<file path="src/rtl/port_wr_sgdma.sv">
// port_wr_sgdma: buffers packet words in a small FIFO and writes them to an MMU
// page, one word per address starting at an externally supplied base address.
// Packets longer than MAX_WORDS are truncated and the tail is drained.
// Optional ready-wait timeout enabled by defining PORT_WR_TIMEOUT_EN.
`timescale 1ns/1ps

`ifndef DATA_DWIDTH
`define DATA_DWIDTH 32
`endif
`ifndef ADDR_WIDTH
`define ADDR_WIDTH 16
`endif

module port_wr_sgdma #(
    parameter int FIFO_DEPTH = 16,
    parameter int MAX_WORDS  = 64,
    parameter int TO_LIMIT   = 255
) (
    input  logic                    i_clk,
    input  logic                    i_rst,
    input  logic                    i_dat_vld,
    input  logic [`DATA_DWIDTH-1:0] i_dat,
    input  logic                    i_dat_sop,
    input  logic                    i_dat_eop,
    output logic                    o_dat_rdy,
    input  logic                    i_base_vld,
    input  logic [`ADDR_WIDTH-1:0]  i_base_addr,
    output logic                    o_base_rdy,
    output logic                    o_mmu_wr_req,
    output logic [`ADDR_WIDTH-1:0]  o_mmu_wr_addr,
    output logic [`DATA_DWIDTH-1:0] o_mmu_wr_dat,
    input  logic                    i_mmu_wr_ready,
    output logic                    o_pkt_done,
    output logic [6:0]              o_pkt_len,
    output logic                    o_err,
    output logic                    o_busy
);

    localparam int DW = `DATA_DWIDTH;
    localparam int AW = `ADDR_WIDTH;
    localparam int PW = $clog2(FIFO_DEPTH);
    localparam logic [6:0] LAST_IDX = 7'(MAX_WORDS - 1);

    typedef enum logic [2:0] {IDLE, ADDR, XFER, DONE, DRAIN} state_t;

    state_t state;

    // FIFO entry: {sop, eop, data}
    logic [DW+1:0] mem [FIFO_DEPTH];
    logic [PW:0]   wr_ptr;
    logic [PW:0]   rd_ptr;
    logic          empty;
    logic          full;
    logic          push;
    logic          pop;
    logic [DW+1:0] head;
    logic          head_sop;
    logic          head_eop;
    logic [DW-1:0] head_dat;

    logic [AW-1:0] base;
    logic [6:0]    idx;
    logic          err_q;
    logic          req;
    logic          xfer;

`ifdef PORT_WR_TIMEOUT_EN
    localparam logic [7:0] TO_LAST = 8'(TO_LIMIT - 1);
    logic [7:0] to_cnt;
`endif

    // ------------------------------------------------------------------
    // Input FIFO
    // ------------------------------------------------------------------
    // Extra pointer MSB distinguishes full from empty when the indices match.
    assign empty    = (wr_ptr == rd_ptr);
    assign full     = (wr_ptr[PW] != rd_ptr[PW]) &&
                      (wr_ptr[PW-1:0] == rd_ptr[PW-1:0]);
    assign o_dat_rdy = !full && !i_rst;
    assign push     = i_dat_vld && o_dat_rdy;

    assign head     = mem[rd_ptr[PW-1:0]];
    assign head_sop = head[DW+1];
    assign head_eop = head[DW];
    assign head_dat = head[DW-1:0];

    // Storage array write port.
    // NOTE: the data array has no reset; the pointers alone define which entries are valid.
    always_ff @(posedge i_clk) begin
        if (push) begin
            mem[wr_ptr[PW-1:0]] <= {i_dat_sop, i_dat_eop, i_dat};
        end
    end

    // FIFO pointer update; a word pushed into an empty FIFO is only visible next cycle.
    always_ff @(posedge i_clk) begin
        if (i_rst) begin
            wr_ptr <= '0;
            rd_ptr <= '0;
        end else begin
            // NOTE: sequential state uses non-blocking assignments so every flop samples pre-edge values.
            if (push) wr_ptr <= wr_ptr + 1'b1;
            if (pop)  rd_ptr <= rd_ptr + 1'b1;
        end
    end

    // ------------------------------------------------------------------
    // Write channel
    // ------------------------------------------------------------------
    // Request is a decode of registered state and FIFO occupancy, so it stays
    // stable (with address and data) until the MMU takes the word.
    assign req  = (state == XFER) && !empty;
    assign xfer = req && i_mmu_wr_ready;

    assign o_mmu_wr_req  = req;
    assign o_mmu_wr_addr = base + AW'(idx);
    assign o_mmu_wr_dat  = req ? head_dat : '0;

    assign o_base_rdy = (state == ADDR) && i_base_vld;
    assign o_pkt_done = (state == DONE);
    assign o_pkt_len  = (state == DONE) ? idx : 7'd0;
    assign o_err      = err_q;
    assign o_busy     = (state != IDLE);

    // FIFO pop decision per state.
    always_comb begin
        // NOTE: default first so no path through the case leaves pop unassigned (no latch).
        pop = 1'b0;
        case (state)
            IDLE:    pop = !empty && !head_sop;
            XFER:    pop = xfer;
            DRAIN:   pop = !empty;
            default: pop = 1'b0;
        endcase
    end

    // Packet sequencing FSM with registered error pulse, base and word index.
    always_ff @(posedge i_clk) begin
        if (i_rst) begin
            state <= IDLE;
            base  <= '0;
            idx   <= '0;
            err_q <= 1'b0;
`ifdef PORT_WR_TIMEOUT_EN
            to_cnt <= '0;
`endif
        end else begin
            err_q <= 1'b0;
            case (state)
                IDLE: begin
                    if (!empty) begin
                        if (head_sop) begin
                            state <= ADDR;
                        end else begin
                            // Orphan word: popped by the comb block, flagged here.
                            err_q <= 1'b1;
                        end
                    end
                end

                ADDR: begin
                    if (i_base_vld) begin
                        base  <= i_base_addr;
                        idx   <= '0;
                        state <= XFER;
                    end
                end

                XFER: begin
                    if (xfer) begin
                        idx <= idx + 7'd1;
`ifdef PORT_WR_TIMEOUT_EN
                        to_cnt <= '0;
`endif
                        if (head_eop) begin
                            state <= DONE;
                        end else if (idx == LAST_IDX) begin
                            err_q <= 1'b1;
                            state <= DRAIN;
                        end
                    end
`ifdef PORT_WR_TIMEOUT_EN
                    else if (req) begin
                        // Request pending with ready low: give up after TO_LIMIT cycles,
                        // leaving the head word unwritten for DRAIN to discard.
                        if (to_cnt == TO_LAST) begin
                            to_cnt <= '0;
                            err_q  <= 1'b1;
                            state  <= DRAIN;
                        end else begin
                            to_cnt <= to_cnt + 8'd1;
                        end
                    end
`endif
                end

                DRAIN: begin
                    if (!empty && head_eop) begin
                        state <= DONE;
                    end
                end

                DONE: begin
                    state <= IDLE;
                end

                default: state <= IDLE;
            endcase
        end
    end

endmodule

</file>
<file path="config.mk">
export PLATFORM = ihp-sg13g2
export DESIGN_NAME = port_wr_sgdma
export DESIGN_NICKNAME = d
export VERILOG_FILES = /design/src/rtl/port_wr_sgdma.sv
export SDC_FILE = /design/constraint.sdc
export NUM_CORES = 1
export LEC_CHECK = 0
export ABC_AREA = 1
export CAP_MARGIN = 20
export CORE_MARGIN = 22
export CORE_UTILIZATION = 41
export CTS_CLUSTER_SIZE = 4
export DETAILED_ROUTE_END_ITERATION = 7
export DONT_BUFFER_PORTS = 1
export GPL_TIMING_DRIVEN = 0
export PLACE_DENSITY = 0.59
export SYNTH_ARGS = -nofsm -noshare
export SYNTH_HDL_FRONTEND = slang
export SYNTH_SLANG_ARGS = --single-unit
</file>
<file path="constraint.sdc">
create_clock -name i_clk -period 1.6 [get_ports i_clk]
set_input_delay 0.32 -clock i_clk [delete_from_list [all_inputs] [get_ports i_clk]]
set_output_delay 0.32 -clock i_clk [all_outputs]
set_load 0.01 [all_outputs]
</file>
== Yosys cells after proc, flatten, opt, wreduce, memory -nomap -nowiden ==
Memory sizes are Yosys's and may differ from the RTL's. A register that Yosys moved wholly into a read port is not among the register bits.
Index checks and enable logic that the tools add are counted.
Operators by class
  add/sub/neg operators: 4
  mux-type cells: 24
  eq/ne operators: 14
  reduce and logical (&&, ||, !) cells: 18
Operators with widths (count)
  $mux W32: 1
  $mux W3: 7
  $mux W7: 3
  $add A16 B7 Y16: 1
  $pmux W7 S2: 1
  $pmux W3 S4: 1
  $add A5 B1 Y5 const B: 2
  $ne A2 B2 Y1 const B: 5
  $logic_and A1 B1 Y1: 8
  $mux W4: 2
  $add A7 B1 Y7 const B: 1
  $eq A7 B6 Y1 const B: 1
  $mux W1: 7
  $eq A3 B2 Y1 const B: 2
  $reduce_and A6 Y1: 1
  $eq A5 B5 Y1: 1
  $eq A4 B4 Y1: 1
  $logic_not A1 Y1: 4
  $eq A3 B1 Y1 const B: 1
  $eq A3 B3 Y1 const B: 1
  $logic_not A3 Y1: 1
  $ne A3 B2 Y1 const B: 1
  $pmux W1 S3: 1
  $reduce_and A3 Y1: 1
  5 further kinds: 5
Storage, ports and cells
  bits in writable memories: 544
  logic and storage cells: 67
  input port bits: 55
  bits in registers: 37
  output and inout port bits: 61
  memories kept: 1
Memory list
  mem: depth 16, bits a word 34, rd ports 1, clocked after Yosys merged registers in 1, wr ports 1, RTL line 49  | logic [DW+1:0] mem [FIFO_DEPTH];

== Depth between registers and ports, before layout ==
Gate-level depths: netlist (run 1).
  depth after elaboration: 7
  mapped depth: 14
  gate-level depth less buffers: 13

== Worst setup path before layout (run 1) ==
OpenSTA, ideal clock, no wires.
  path kind: reg2out
  start: register idx[0]
  end: output port o_mmu_wr_addr[13]
  path slack: 122 ps
  path buffers: 2
  data arrival time: 1158 ps
  required time: 1280 ps
  stages on the path, launching flop included: 15
  cell sequence: dfrbpq_1 > buf_8 > nand2_2 > o21ai_1 > nand2_2 > nand2_2 > nand2_2 > nand2b_2 > nand3_1 > nand2_2 > nand2_2 > nor2b_2 > buf_8 > nand3_1 > nand2_1
On the way
  cells in the longest elaborated chain, start to end: 1
Ends and longest elaborated chain
  from (decl): RTL line 62  | logic [6:0] idx;
  from (signal assigned): RTL line 171  | idx <= idx + 7'd1;
  $add A16 B7 Y16: RTL line 116  | assign o_mmu_wr_addr = base + AW'(idx);
  to (decl): RTL line 30  | output logic [`ADDR_WIDTH-1:0] o_mmu_wr_addr,
No other way between the ends.

==> metrics.md, run 1 <==
| Metric | Value |
|---|---|
| Syn Std Cell Area | approximately 53000 µm² |
| Max Root-Sink Buffers | 4 |
| Worst Path Required | 1.28 ns |
| Clk_skew | ~0.010 ns |
| Drt drc | 0 |
| Fill count | 6292 |
| Dpl cells | roughly 4200 |
| F_max | about 470 MHz |
| Area leader, netlist | dfrbpq_1 |
| Initial core utilization | 0.414 |
| Placer Congestion | 0.473 |
| First-pass GRT wire length | 245 mm |
| Detailed Place HPWL | 133 mm |
| Slowest-stage cell, CP | dfrbpq_2 |
| Metal3 wire length | 79.9 mm |
| Setup TNS | -130.63 ns |
| Synth Instances | 3360 |
| Post-Route Utilization | 0.609 |
| Reg2reg setup slack | -0.38 ns |
| Hold Slack | 0.106 ns |
| Top-area cell type share of the netlist area | 0.543 |
| Final Hold Viols | 0 |
| Peak supply drop | 0.0734 V |
| Rows | 94 |
| Max-fanout violation count | 1 |
| Worst setup EP type | output pin |
| Die width | 403 µm |
| Startpoint Class | flip-flop |
| Min cycle time layout | 2.13 ns |
| # Taps | 0 |
| Setup CP Type | reg -> out |
| Routed Metal4 length | 16.6 mm |
| Grt ovf | 0 |
| Die H | 403 µm |
| WL final | about 180 mm |
| Die footprint | 162000 µm² |
| Final non-filler cell total | 4570 |
| Antenna cells | 0 |
| Synth Flop Type | dfrbpq_1 |
| Top-count cell post-synth | o21ai_1 |
| Largest net degree at the start of global routing | 17 |
| Root buf cell | buf_16 |
| Overall global routing resource usage | 0.141 |
| Slowest stage delay, CP | 0.22 ns |
| Warnings, synthesis | 1 |
| Leakage | 3870 nW |
| Total core area | 127000 µm² |
| Final setup margin | -0.530 ns |
| Pre-antenna DRT Iters | 4 |
| Final cycle utilization of the critical path | 1.33 |
| Crit-path max FO | 8 |
| Post-Syn Area per Cell | 15.7 µm² |
| Yosys reg bits | 585 |
| Critical path arrival | between 1.5 and 2 ns |
| DR vias | 28400 |
| I/O Buffers | 0 |
| Initial antenna violation count | 0 |
| Max-cap check violation count | 0 |
| Nets | 4612 |
| Metal2 wire length | 81.8 mm |
| Via/cell ratio | 6.21 |
| Count of final max-slew check failures | 0 |
| Wire length per cell | 39.2 µm |
| Worst hold path type | in -> reg |
| CTS tree | built |
| CP bufs+invs | 8 |
| DP Worst Slack | -1.26 ns |
| Worst slew pin tran | 0.475 ns |
| Skew-Pair Late Insertion Delay | 0.41 ns |
| # setup viols final | 598 |
| Power Density | 665 nW/µm² |
| Num CTS Buffers | 196 |
| Area Overhead vs Synth | 47.0% |
| Fraction of layout cells with a size suffix above 1 | 0.190 |
| CTS Sinks | roughly 590 |
| Sequential-to-total area share from yosys stat | 0.543 |
| Antenna-violating nets left | 0 |
| Htree depth | 5 |
| Post-synth top cells | o21ai_1 (793), nand2_1 (591), dfrbpq_1 (585), inv_1 (339), a21oi_1 (322) |
| Reg area | 28700 µm² |
| Worst path cell trace | buf_16, inv_8, buf_16, buf_16, buf_2, buf_8, buf_8, buf_8, a21oi_2, o21ai_1, nand3_1, nand3_1, and3_2 |
| Multi-input logic area | 18700 µm² |
| Failing checks | max-fanout violations, negative setup slack |
| Result of the run | finished with violations |
| I/O pins | 116 |
| Unrepaired setup endpoints after global routing | true |
| Max_slew headroom | 0.811 |
| Number of global-route vias before repair | approximately 27000 |
| Violation count after the first detailed-route iteration | 2303 |
| Largest cells by area after synthesis | dfrbpq_1 (54%), o21ai_1 (14%), nand2_1 (8.1%) |
| Yosys cell types | 31 |
| Delay-heaviest family, CP | buffers and inverters |
| Clock transition at path regs | 0.02 ns |
## sequential cells by signal, indices dropped and copies added (netlist names), named ones only
register,flops
base,16
idx,7
mem,544
o_err,1
rd_ptr,5
state,3
wr_ptr,5
## final cells by class
cell class,instances,share of cell area
clock buffer,209,0.122
multi-input combinational,2128,0.242
tie,585,0.0548
buffer,285,0.0726
sequential,585,0.370
timing repair buffer,432,0.114
clock inverter,2,0.000164
inverter,344,0.0249
## report_power, final
group	switching [W]	total (W)	internal [W]
logic	0.00293	0.00480	0.00187
clock network	0.00676	0.0257	0.0189
registers	0.000256	0.0211	0.0208
total	0.00995	0.0516	0.0416
## worst reg2reg max path: stages (launching register included)
cell      delay [ns]
dfrbpq_1        0.18
buf_8           0.08
xnor2_1         0.09
nand2_2         0.06
nor2_2          0.04
a21oi_2         0.13
nand2_2         0.08
buf_2           0.09
buf_1           0.07
nor3_2          0.15
buf_2           0.16
buf_1           0.11
nand2_2         0.07
buf_8           0.12
buf_16          0.08
buf_16          0.08
buf_16          0.08
buf_16          0.08
o21ai_1         0.10
## routing by layer
layer / share of wire / GRT usage / vias to the layer above
Metal5: 0.0048 / 0.00192 / -
Metal1: - / - / 13500
Metal4: 0.093 / 0.0187 / 45
Metal2: 0.46 / 0.324 / 13300
Metal3: 0.45 / 0.231 / 1588
## worst paths after layout
path	startpoint	to	cells after the start
worst max register to register	wr_ptr[1]$_SDFFE_PP0P_	mem[6][29]$_DFFE_PP_	18
worst min register to register	mem[8][13]$_DFFE_PP_	mem[8][13]$_DFFE_PP_	2
worst min-delay path	i_rst	wr_ptr[0]$_SDFFE_PP0P_	2
worst max-delay path	flip-flop	o_mmu_wr_dat[29]	13
## through the flow
step	power (W)	area [µm²]
4_1_cts	0.0511	76600
3_3_place_gp	0.0246	57000
2_1_floorplan	0.0235	57000
3_5_place_dp	0.0249	58900
6_report	0.0516	77500
5_1_grt	0.0527	77500
## cells by family (layout without fill, tap and decap cells)
logic type | count (synthesis) | count (layout) | share of synthesized area
simple gates | 990 | 990 | 0.152
xor+xnor | 21 | 21 | 0.00578
flops | 585 | 585 | 0.543
other cells | 1 | 585 | 0.000138
compound gates | 1117 | 1117 | 0.192
buf+inv | 646 | 1272 | 0.107
## cells in the final DEF, fill, tap and decap left out, types with 54 or more instances in the layout
master | Yosys | routed
a21oi_1 | 322 | 301
nand3_1 | 227 | 227
nand2_2 | 22 | 54
buf_4 | 66 | 102
nand2_1 | 591 | 559
buf_16 | 13 | 335
o21ai_1 | 793 | 793
buf_1 | 131 | 194
tiehi | 1 | 585
nor2_1 | 69 | 63
inv_1 | 339 | 333
dfrbpq_1 | 585 | 575
buf_2 | 64 | 68
buf_8 | 28 | 210
## what timing repair did
| item | in CTS | in global routing |
|---|---|---|
| pin swaps | 116 | 78 |
| hold endpoints to repair | 17 | 0 |
| gates resized for setup | 1023 | 128 |
| endpoints found under the setup margin | 599 | 619 |
| hold buffers | 17 | 0 |
| setup buffers | 118 | 59 |
(Power assumes the default switching activity.)
==> run 2: changes to the inputs <==
--- a/config.mk
+++ b/config.mk
@@ -13,7 +13,7 @@
 export DETAILED_ROUTE_END_ITERATION = 7
 export DONT_BUFFER_PORTS = 1
 export GPL_TIMING_DRIVEN = 0
-export PLACE_DENSITY = 0.59
+export PLACE_DENSITY = 0.65
 export SYNTH_ARGS = -nofsm -noshare
 export SYNTH_HDL_FRONTEND = slang
 export SYNTH_SLANG_ARGS = --single-unit
==> metrics.md, run 2 (synthesis results as in run 1) <==
| Metric | Value |
|---|---|
| Result of the run | finished with violations (unchanged) |
| Failing checks | max-fanout violations, negative setup slack (unchanged) |
| Violation count after the first detailed-route iteration | 3301 (was 2303) |
| Rows | 94 (unchanged) |
| Min cycle time layout | 2.09 ns (was 2.13 ns) |
| Area Overhead vs Synth | 51.9% (was 47.0%) |
| Die H | 403 µm (unchanged) |
| Pre-antenna DRT Iters | 5 (was 4) |
| Max-fanout violation count | 1 (unchanged) |
| Clk_skew | 0.0825 ns (was 0.0102 ns) |
| Count of final max-slew check failures | 0 (unchanged) |
| Hold Slack | 0.109 ns (was 0.106 ns) |
| Reg2reg setup slack | -0.29 ns (was -0.38 ns) |
| Via/cell ratio | 6.68 (was 6.21) |
| Commonest non-fill, non-tap cell in the layout | o21ai_1 (unchanged) |
| R2r worst-path depth | 20 (was 18) |
| I/O Buffers | 0 (unchanged) |
| Drt drc | 0 (unchanged) |
| Detailed Place HPWL | 131 mm (was 133 mm) |
| Antenna-violating nets left | 0 (unchanged) |
| Max reg flops | 544 (unchanged) |
| Critical path arrival | 1.77 ns (was 1.81 ns) |
| Crit-path max FO | 8 (unchanged) |
| Worst Path Required | 1.28 ns (about the same) |
| Antenna cells | 0 (unchanged) |
| Num CTS Buffers | 196 (unchanged) |
| Reg2reg start | wr_ptr[1]$_SDFFE_PP0P_ (unchanged) |
| I/O pins | 116 (unchanged) |
| Die footprint | 162000 µm² (unchanged) |
| Worst slew pin tran | 0.542 ns (was 0.475 ns) |
| Overall global routing resource usage | 0.138 (was 0.141) |
| Max-cap check violation count | 0 (unchanged) |
| # setup viols final | 570 (was 598) |
| Unrepaired setup endpoints after global routing | true (unchanged) |
| Initial core utilization | 0.414 (unchanged) |
| First-pass GRT wire length | 241 mm (was 245 mm) |
| Worst setup EP type | output pin (unchanged) |
| Commonest non-fill, non-tap cells in the layout | o21ai_1 (793), tiehi (585), dfrbpq_1 (573) (was o21ai_1 (793), tiehi (585), dfrbpq_1 (575)) |
| Peak supply drop | 0.0217 V (was 0.0734 V) |
| Power Density | 649 nW/µm² (was 665 nW/µm²) |
| Fraction of layout cells with a size suffix above 1 | 0.199 (was 0.190) |
| DP Worst Slack | -1.34 ns (was -1.26 ns) |
| Final cycle utilization of the critical path | 1.31 (was 1.33) |
| Design area | 80100 µm² (was 77500 µm²) |
| Wire length per cell | 41.9 µm (was 39.2 µm) |
| Endpoint of the worst setup timing path | o_mmu_wr_dat[12] (was o_mmu_wr_dat[29]) |
| HP Start | i_base_addr[9] (was i_rst) |
| CTS Sinks | 585 (unchanged) |
| Skew-Pair Late Insertion Delay | 0.46 ns (was 0.41 ns) |
| Total core area | 127000 µm² (unchanged) |
| Initial antenna violation count | 0 (unchanged) |
| Clock transition at path regs | 0.02 ns (about the same) |
| Die width | 403 µm (unchanged) |
| Max Root-Sink Buffers | 4 (unchanged) |
| R2R Path End | mem[9][2]$_DFFE_PP_ (was mem[6][29]$_DFFE_PP_) |
| Worst hold path type | in -> reg (unchanged) |
| Grt ovf | 0 (unchanged) |
| F_max | 478 MHz (was 469 MHz) |
| DR vias | 30800 (was 28400) |
| Root buf cell | buf_16 (unchanged) |
| Startpoint Class | flip-flop (unchanged) |
| Leakage | 3870 nW (about the same) |
| Fill count | 5668 (was 6292) |
| Max_slew headroom | 0.784 (was 0.811) |
| Post-Route Utilization | 0.629 (was 0.609) |
| Final Hold Viols | 0 (unchanged) |
| Final setup margin | -0.493 ns (was -0.530 ns) |
| Nets | 4644 (was 4612) |
| WL final | 193 mm (was 179 mm) |
| Placer Congestion | 0.484 (was 0.473) |
| Number of global-route vias before repair | 27100 (was 27300) |
| Htree depth | 5 (unchanged) |
| Placed inst area | 58900 µm² (unchanged) |
| Largest net degree at the start of global routing | 17 (unchanged) |
| CTS tree | built (unchanged) |
| # Taps | 0 (unchanged) |
| Setup CP Type | reg -> out (unchanged) |
[run 2: cell type report]
cell class | count | area, µm² | share of cell area
Sequential cell | 585 | 28700 | 0.358
Multi-Input combinational cell | 2128 | 18800 | 0.235
Timing Repair Buffer | 466 | 10400 | 0.130
Clock buffer | 209 | 9480 | 0.118
Buffer | 283 | 6580 | 0.0821
Tie cell | 585 | 4250 | 0.0530
Inverter | 344 | 1930 | 0.0240
Clock inverter | 2 | 12.7 | 0.000158
[run 2: repair_timing]
item | 4_1_cts | 5_1_grt
endpoints found under the hold margin | 17 | 0
pin swaps | 115 | 124
setup buffers | 66 | 126
hold buffers | 17 | 0
gates resized for setup | 780 | 556
endpoints found under the setup margin | 602 | 610
[run 2: critical path, cell delays in order (launching register included)]
cell and delay (ns):
dfrbpq_2 0.21, buf_16 0.09, buf_16 0.07, buf_16 0.08
buf_16 0.08, buf_16 0.09, buf_16 0.08, buf_16 0.07
o21ai_1 0.12, nand3_1 0.17, nand3_1 0.12, and3_2 0.19
[run 2: how the worst min path moves through the flow]
stage	cells past startpoint	end	slack [ns]
after global placement	2	mem[10][8]$_DFFE_PP_	0.28
after detailed placement	2	mem[13][33]$_DFFE_PP_	0.28
after CTS	2	base[9]$_SDFFE_PP0P_	0.01
final	2	base[9]$_SDFFE_PP0P_	0.11
after global routing	2	mem[12][25]$_DFFE_PP_	-0.14
after floorplan	2	mem[11][33]$_DFFE_PP_	0.26
[run 2: metrics by stage]
stage | instances | total power, W | setup TNS [ns]
after global routing | 4602 | 0.0530 | -88.33
after global placement | 3944 | 0.0246 | -33.64
after CTS | 4493 | 0.0509 | -110.08
after detailed placement | 4207 | 0.0248 | -231.57
after floorplan | 3944 | 0.0235 | 0
final | 4602 | 0.0520 | -83.37
[run 2: metal layers]
metal | vias up | wire length [µm] | GRT usage | part of all wire
Metal5 | - | 3260 | 0.00234 | 0.017
Metal4 | 217 | 27300 | 0.0271 | 0.14
Metal3 | 2587 | 77700 | 0.219 | 0.40
Metal2 | 14400 | 84500 | 0.316 | 0.44
Metal1 | 13500 | - | - | -
[run 2: report_power, final]
part	total (W)	internal (W)	switching [W]
Sequential	0.0211	0.0208	0.000275
Clock	0.0259	0.0189	0.00692
Combinational	0.00507	0.00197	0.00310
Total	0.0520	0.0417	0.0103
==> run 3: changes to the inputs <==
--- a/config.mk
+++ b/config.mk
@@ -13,7 +13,7 @@
 export DETAILED_ROUTE_END_ITERATION = 7
 export DONT_BUFFER_PORTS = 1
 export GPL_TIMING_DRIVEN = 0
-export PLACE_DENSITY = 0.65
+export SKIP_CTS_REPAIR_TIMING = 1
 export SYNTH_ARGS = -nofsm -noshare
 export SYNTH_HDL_FRONTEND = slang
 export SYNTH_SLANG_ARGS = --single-unit
==> metrics.md, run 3 (synthesis results as in run 1) <==
| Metric | Value |
|---|---|
| # Taps | 0 (unchanged) |
| Startpoint Class | flip-flop (unchanged) |
| Max_slew headroom | 0.810 (was 0.784) |
| DR vias | 28700 (was 30800) |
| Clock transition at path regs | 0.02 ns (about the same) |
| Num CTS Buffers | 196 (unchanged) |
| Fill count | 6361 (was 5668) |
| Critical path arrival | 1.88 ns (was 1.77 ns) |
| Commonest non-fill, non-tap cells in the layout | o21ai_1 (793), tiehi (585), nand2_1 (583) (was o21ai_1 (793), tiehi (585), dfrbpq_1 (573)) |
| Overall global routing resource usage | 0.132 (was 0.138) |
| R2r worst-path depth | 14 (was 20) |
| CTS Sinks | 585 (unchanged) |
| Clk_skew | 0.0168 ns (was 0.0825 ns) |
| Drt drc | 0 (unchanged) |
| Initial core utilization | 0.414 (unchanged) |
| # setup viols final | 581 (was 570) |
| Number of global-route vias before repair | 26300 (was 27100) |
| Initial antenna violation count | 0 (unchanged) |
| First-pass GRT wire length | 231 mm (was 241 mm) |
| Violation count after the first detailed-route iteration | 2687 (was 3301) |
| Detailed Place HPWL | 131 mm (unchanged) |
| Nets | 4543 (was 4644) |
| Unrepaired setup endpoints after global routing | true (unchanged) |
| R2R Path End | mem[2][5]$_DFFE_PP_ (was mem[9][2]$_DFFE_PP_) |
| F_max | 454 MHz (was 478 MHz) |
| Leakage | 4020 nW (was 3870 nW) |
| Wire length per cell | 38.5 µm (was 41.9 µm) |
| Total core area | 127000 µm² (unchanged) |
| Setup TNS | -115.85 ns (was -83.37 ns) |
| Largest net degree at the start of global routing | 17 (unchanged) |
| Die width | 403 µm (unchanged) |
| Max-cap check violation count | 0 (unchanged) |
| Power Density | 690 nW/µm² (was 649 nW/µm²) |
| Design area | 74300 µm² (was 80100 µm²) |
| Count of final max-slew check failures | 0 (unchanged) |
| Root buf cell | buf_16 (unchanged) |
| Hold Crit Depth | 2 (unchanged) |
| Antenna-violating nets left | 0 (unchanged) |
| Pre-antenna DRT Iters | 5 (unchanged) |
| Worst Path Required | 1.28 ns (about the same) |
| Placed inst area | 58900 µm² (unchanged) |
| Reg2reg setup slack | -0.43 ns (was -0.29 ns) |
| Multi-input logic area | 18500 µm² (was 18800 µm²) |
| Area Overhead vs Synth | 40.9% (was 51.9%) |
| WHS Endpoint | base[9]$_SDFFE_PP0P_ (unchanged) |
| Antenna cells | 0 (unchanged) |
| Rows | 94 (unchanged) |
| I/O Buffers | 0 (unchanged) |
| Result of the run | finished with violations (unchanged) |
| Placer Congestion | 0.484 (unchanged) |
| Reg area | 28700 µm² (about the same) |
| Die H | 403 µm (unchanged) |
| WL final | 173 mm (was 193 mm) |
| DP Worst Slack | -1.34 ns (unchanged) |
| Reg2reg start | wr_ptr[2]$_SDFFE_PP0P_ (was wr_ptr[1]$_SDFFE_PP0P_) |
| I/O pins | 116 (unchanged) |
| Final cycle utilization of the critical path | 1.38 (was 1.31) |
| HP Start | i_base_addr[9] (unchanged) |
| Grt ovf | 0 (unchanged) |
| Failing checks | max-fanout violations, negative setup slack (unchanged) |
| Max reg flops | 544 (unchanged) |
| Max Root-Sink Buffers | 4 (unchanged) |
| Setup CP Type | reg -> out (unchanged) |
| Peak supply drop | 0.0250 V (was 0.0217 V) |
| Final Hold Viols | 0 (unchanged) |
| Crit-path max FO | 8 (unchanged) |
| Via/cell ratio | 6.37 (was 6.68) |
| Worst setup EP type | output pin (unchanged) |
| Max-fanout violation count | 1 (unchanged) |
| Final setup margin | -0.602 ns (was -0.493 ns) |
| Worst slew pin tran | 0.476 ns (was 0.542 ns) |
| Min cycle time layout | 2.20 ns (was 2.09 ns) |
| CTS tree | built (unchanged) |
| Worst hold path type | in -> reg (unchanged) |
| Skew-Pair Late Insertion Delay | 0.42 ns (was 0.46 ns) |
| Commonest non-fill, non-tap cell in the layout | o21ai_1 (unchanged) |
| Htree depth | 5 (unchanged) |
| Fraction of layout cells with a size suffix above 1 | 0.163 (was 0.199) |
| Die footprint | 162000 µm² (unchanged) |
| Total power | 0.0513 W (was 0.0520 W) |
[run 3: where the power goes]
part           internal [W]  switching (W)
combinational       0.00171        0.00286
clock                0.0189        0.00674
sequential           0.0208       0.000255
[run 3: worst max path at each step]
| stage | from | endpoint | depth (start not counted) |
|---|---|---|---|
| 6_report | flip-flop | o_mmu_wr_dat[12] | 8 |
| 5_1_grt | flip-flop | o_mmu_wr_dat[3] | 12 |
| 4_1_cts | flip-flop | o_mmu_wr_dat[12] | 14 |
| 3_5_place_dp | flip-flop | o_mmu_wr_dat[12] | 14 |
| 3_3_place_gp | flip-flop | o_mmu_wr_dat[12] | 10 |
| 2_1_floorplan | idx[0]$_SDFFE_PP0P_ | o_mmu_wr_addr[13] | 14 |
[run 3: layer usage]
layer / global-route usage / wire (µm) / vias to the layer above
Metal2: 0.305 / 78100 / 13400
Metal1: - / - / 13300
Metal3: 0.216 / 75400 / 1849
Metal4: 0.0154 / 18000 / 104
Metal5: 0.00331 / 1730 / -
[run 3: cell type report]
type,count,area share
tie cells,585,0.0571
plain buffers,292,0.0684
inverters,344,0.0256
clock buffers,209,0.128
clock inverters,2,0.000171
multi-input cells,2128,0.249
repair buffers,356,0.0862
flip-flops and latches,585,0.386
[run 3: stage by stage]
| step | instances | hold WS [ns] | utilization |
|---|---|---|---|
| floorplan | 3944 | 0.264 | - |
| global route | 4501 | -0.0129 | 0.584 |
| detailed placement | 4207 | 0.279 | 0.462 |
| global placement | 3944 | 0.277 | 0.447 |
| CTS | 4418 | -0.0573 | 0.537 |
| finish | 4501 | 0.0662 | 0.584 |
[run 3: worst max-delay path, cell delays in order, from the launching register on]
cell	delay, ns
dfrbpq_1	0.18
buf_4	0.15
buf_1	0.13
buf_4	0.16
buf_4	0.15
buf_4	0.17
nand3_1	0.26
nand3_1	0.09
and3_2	0.18
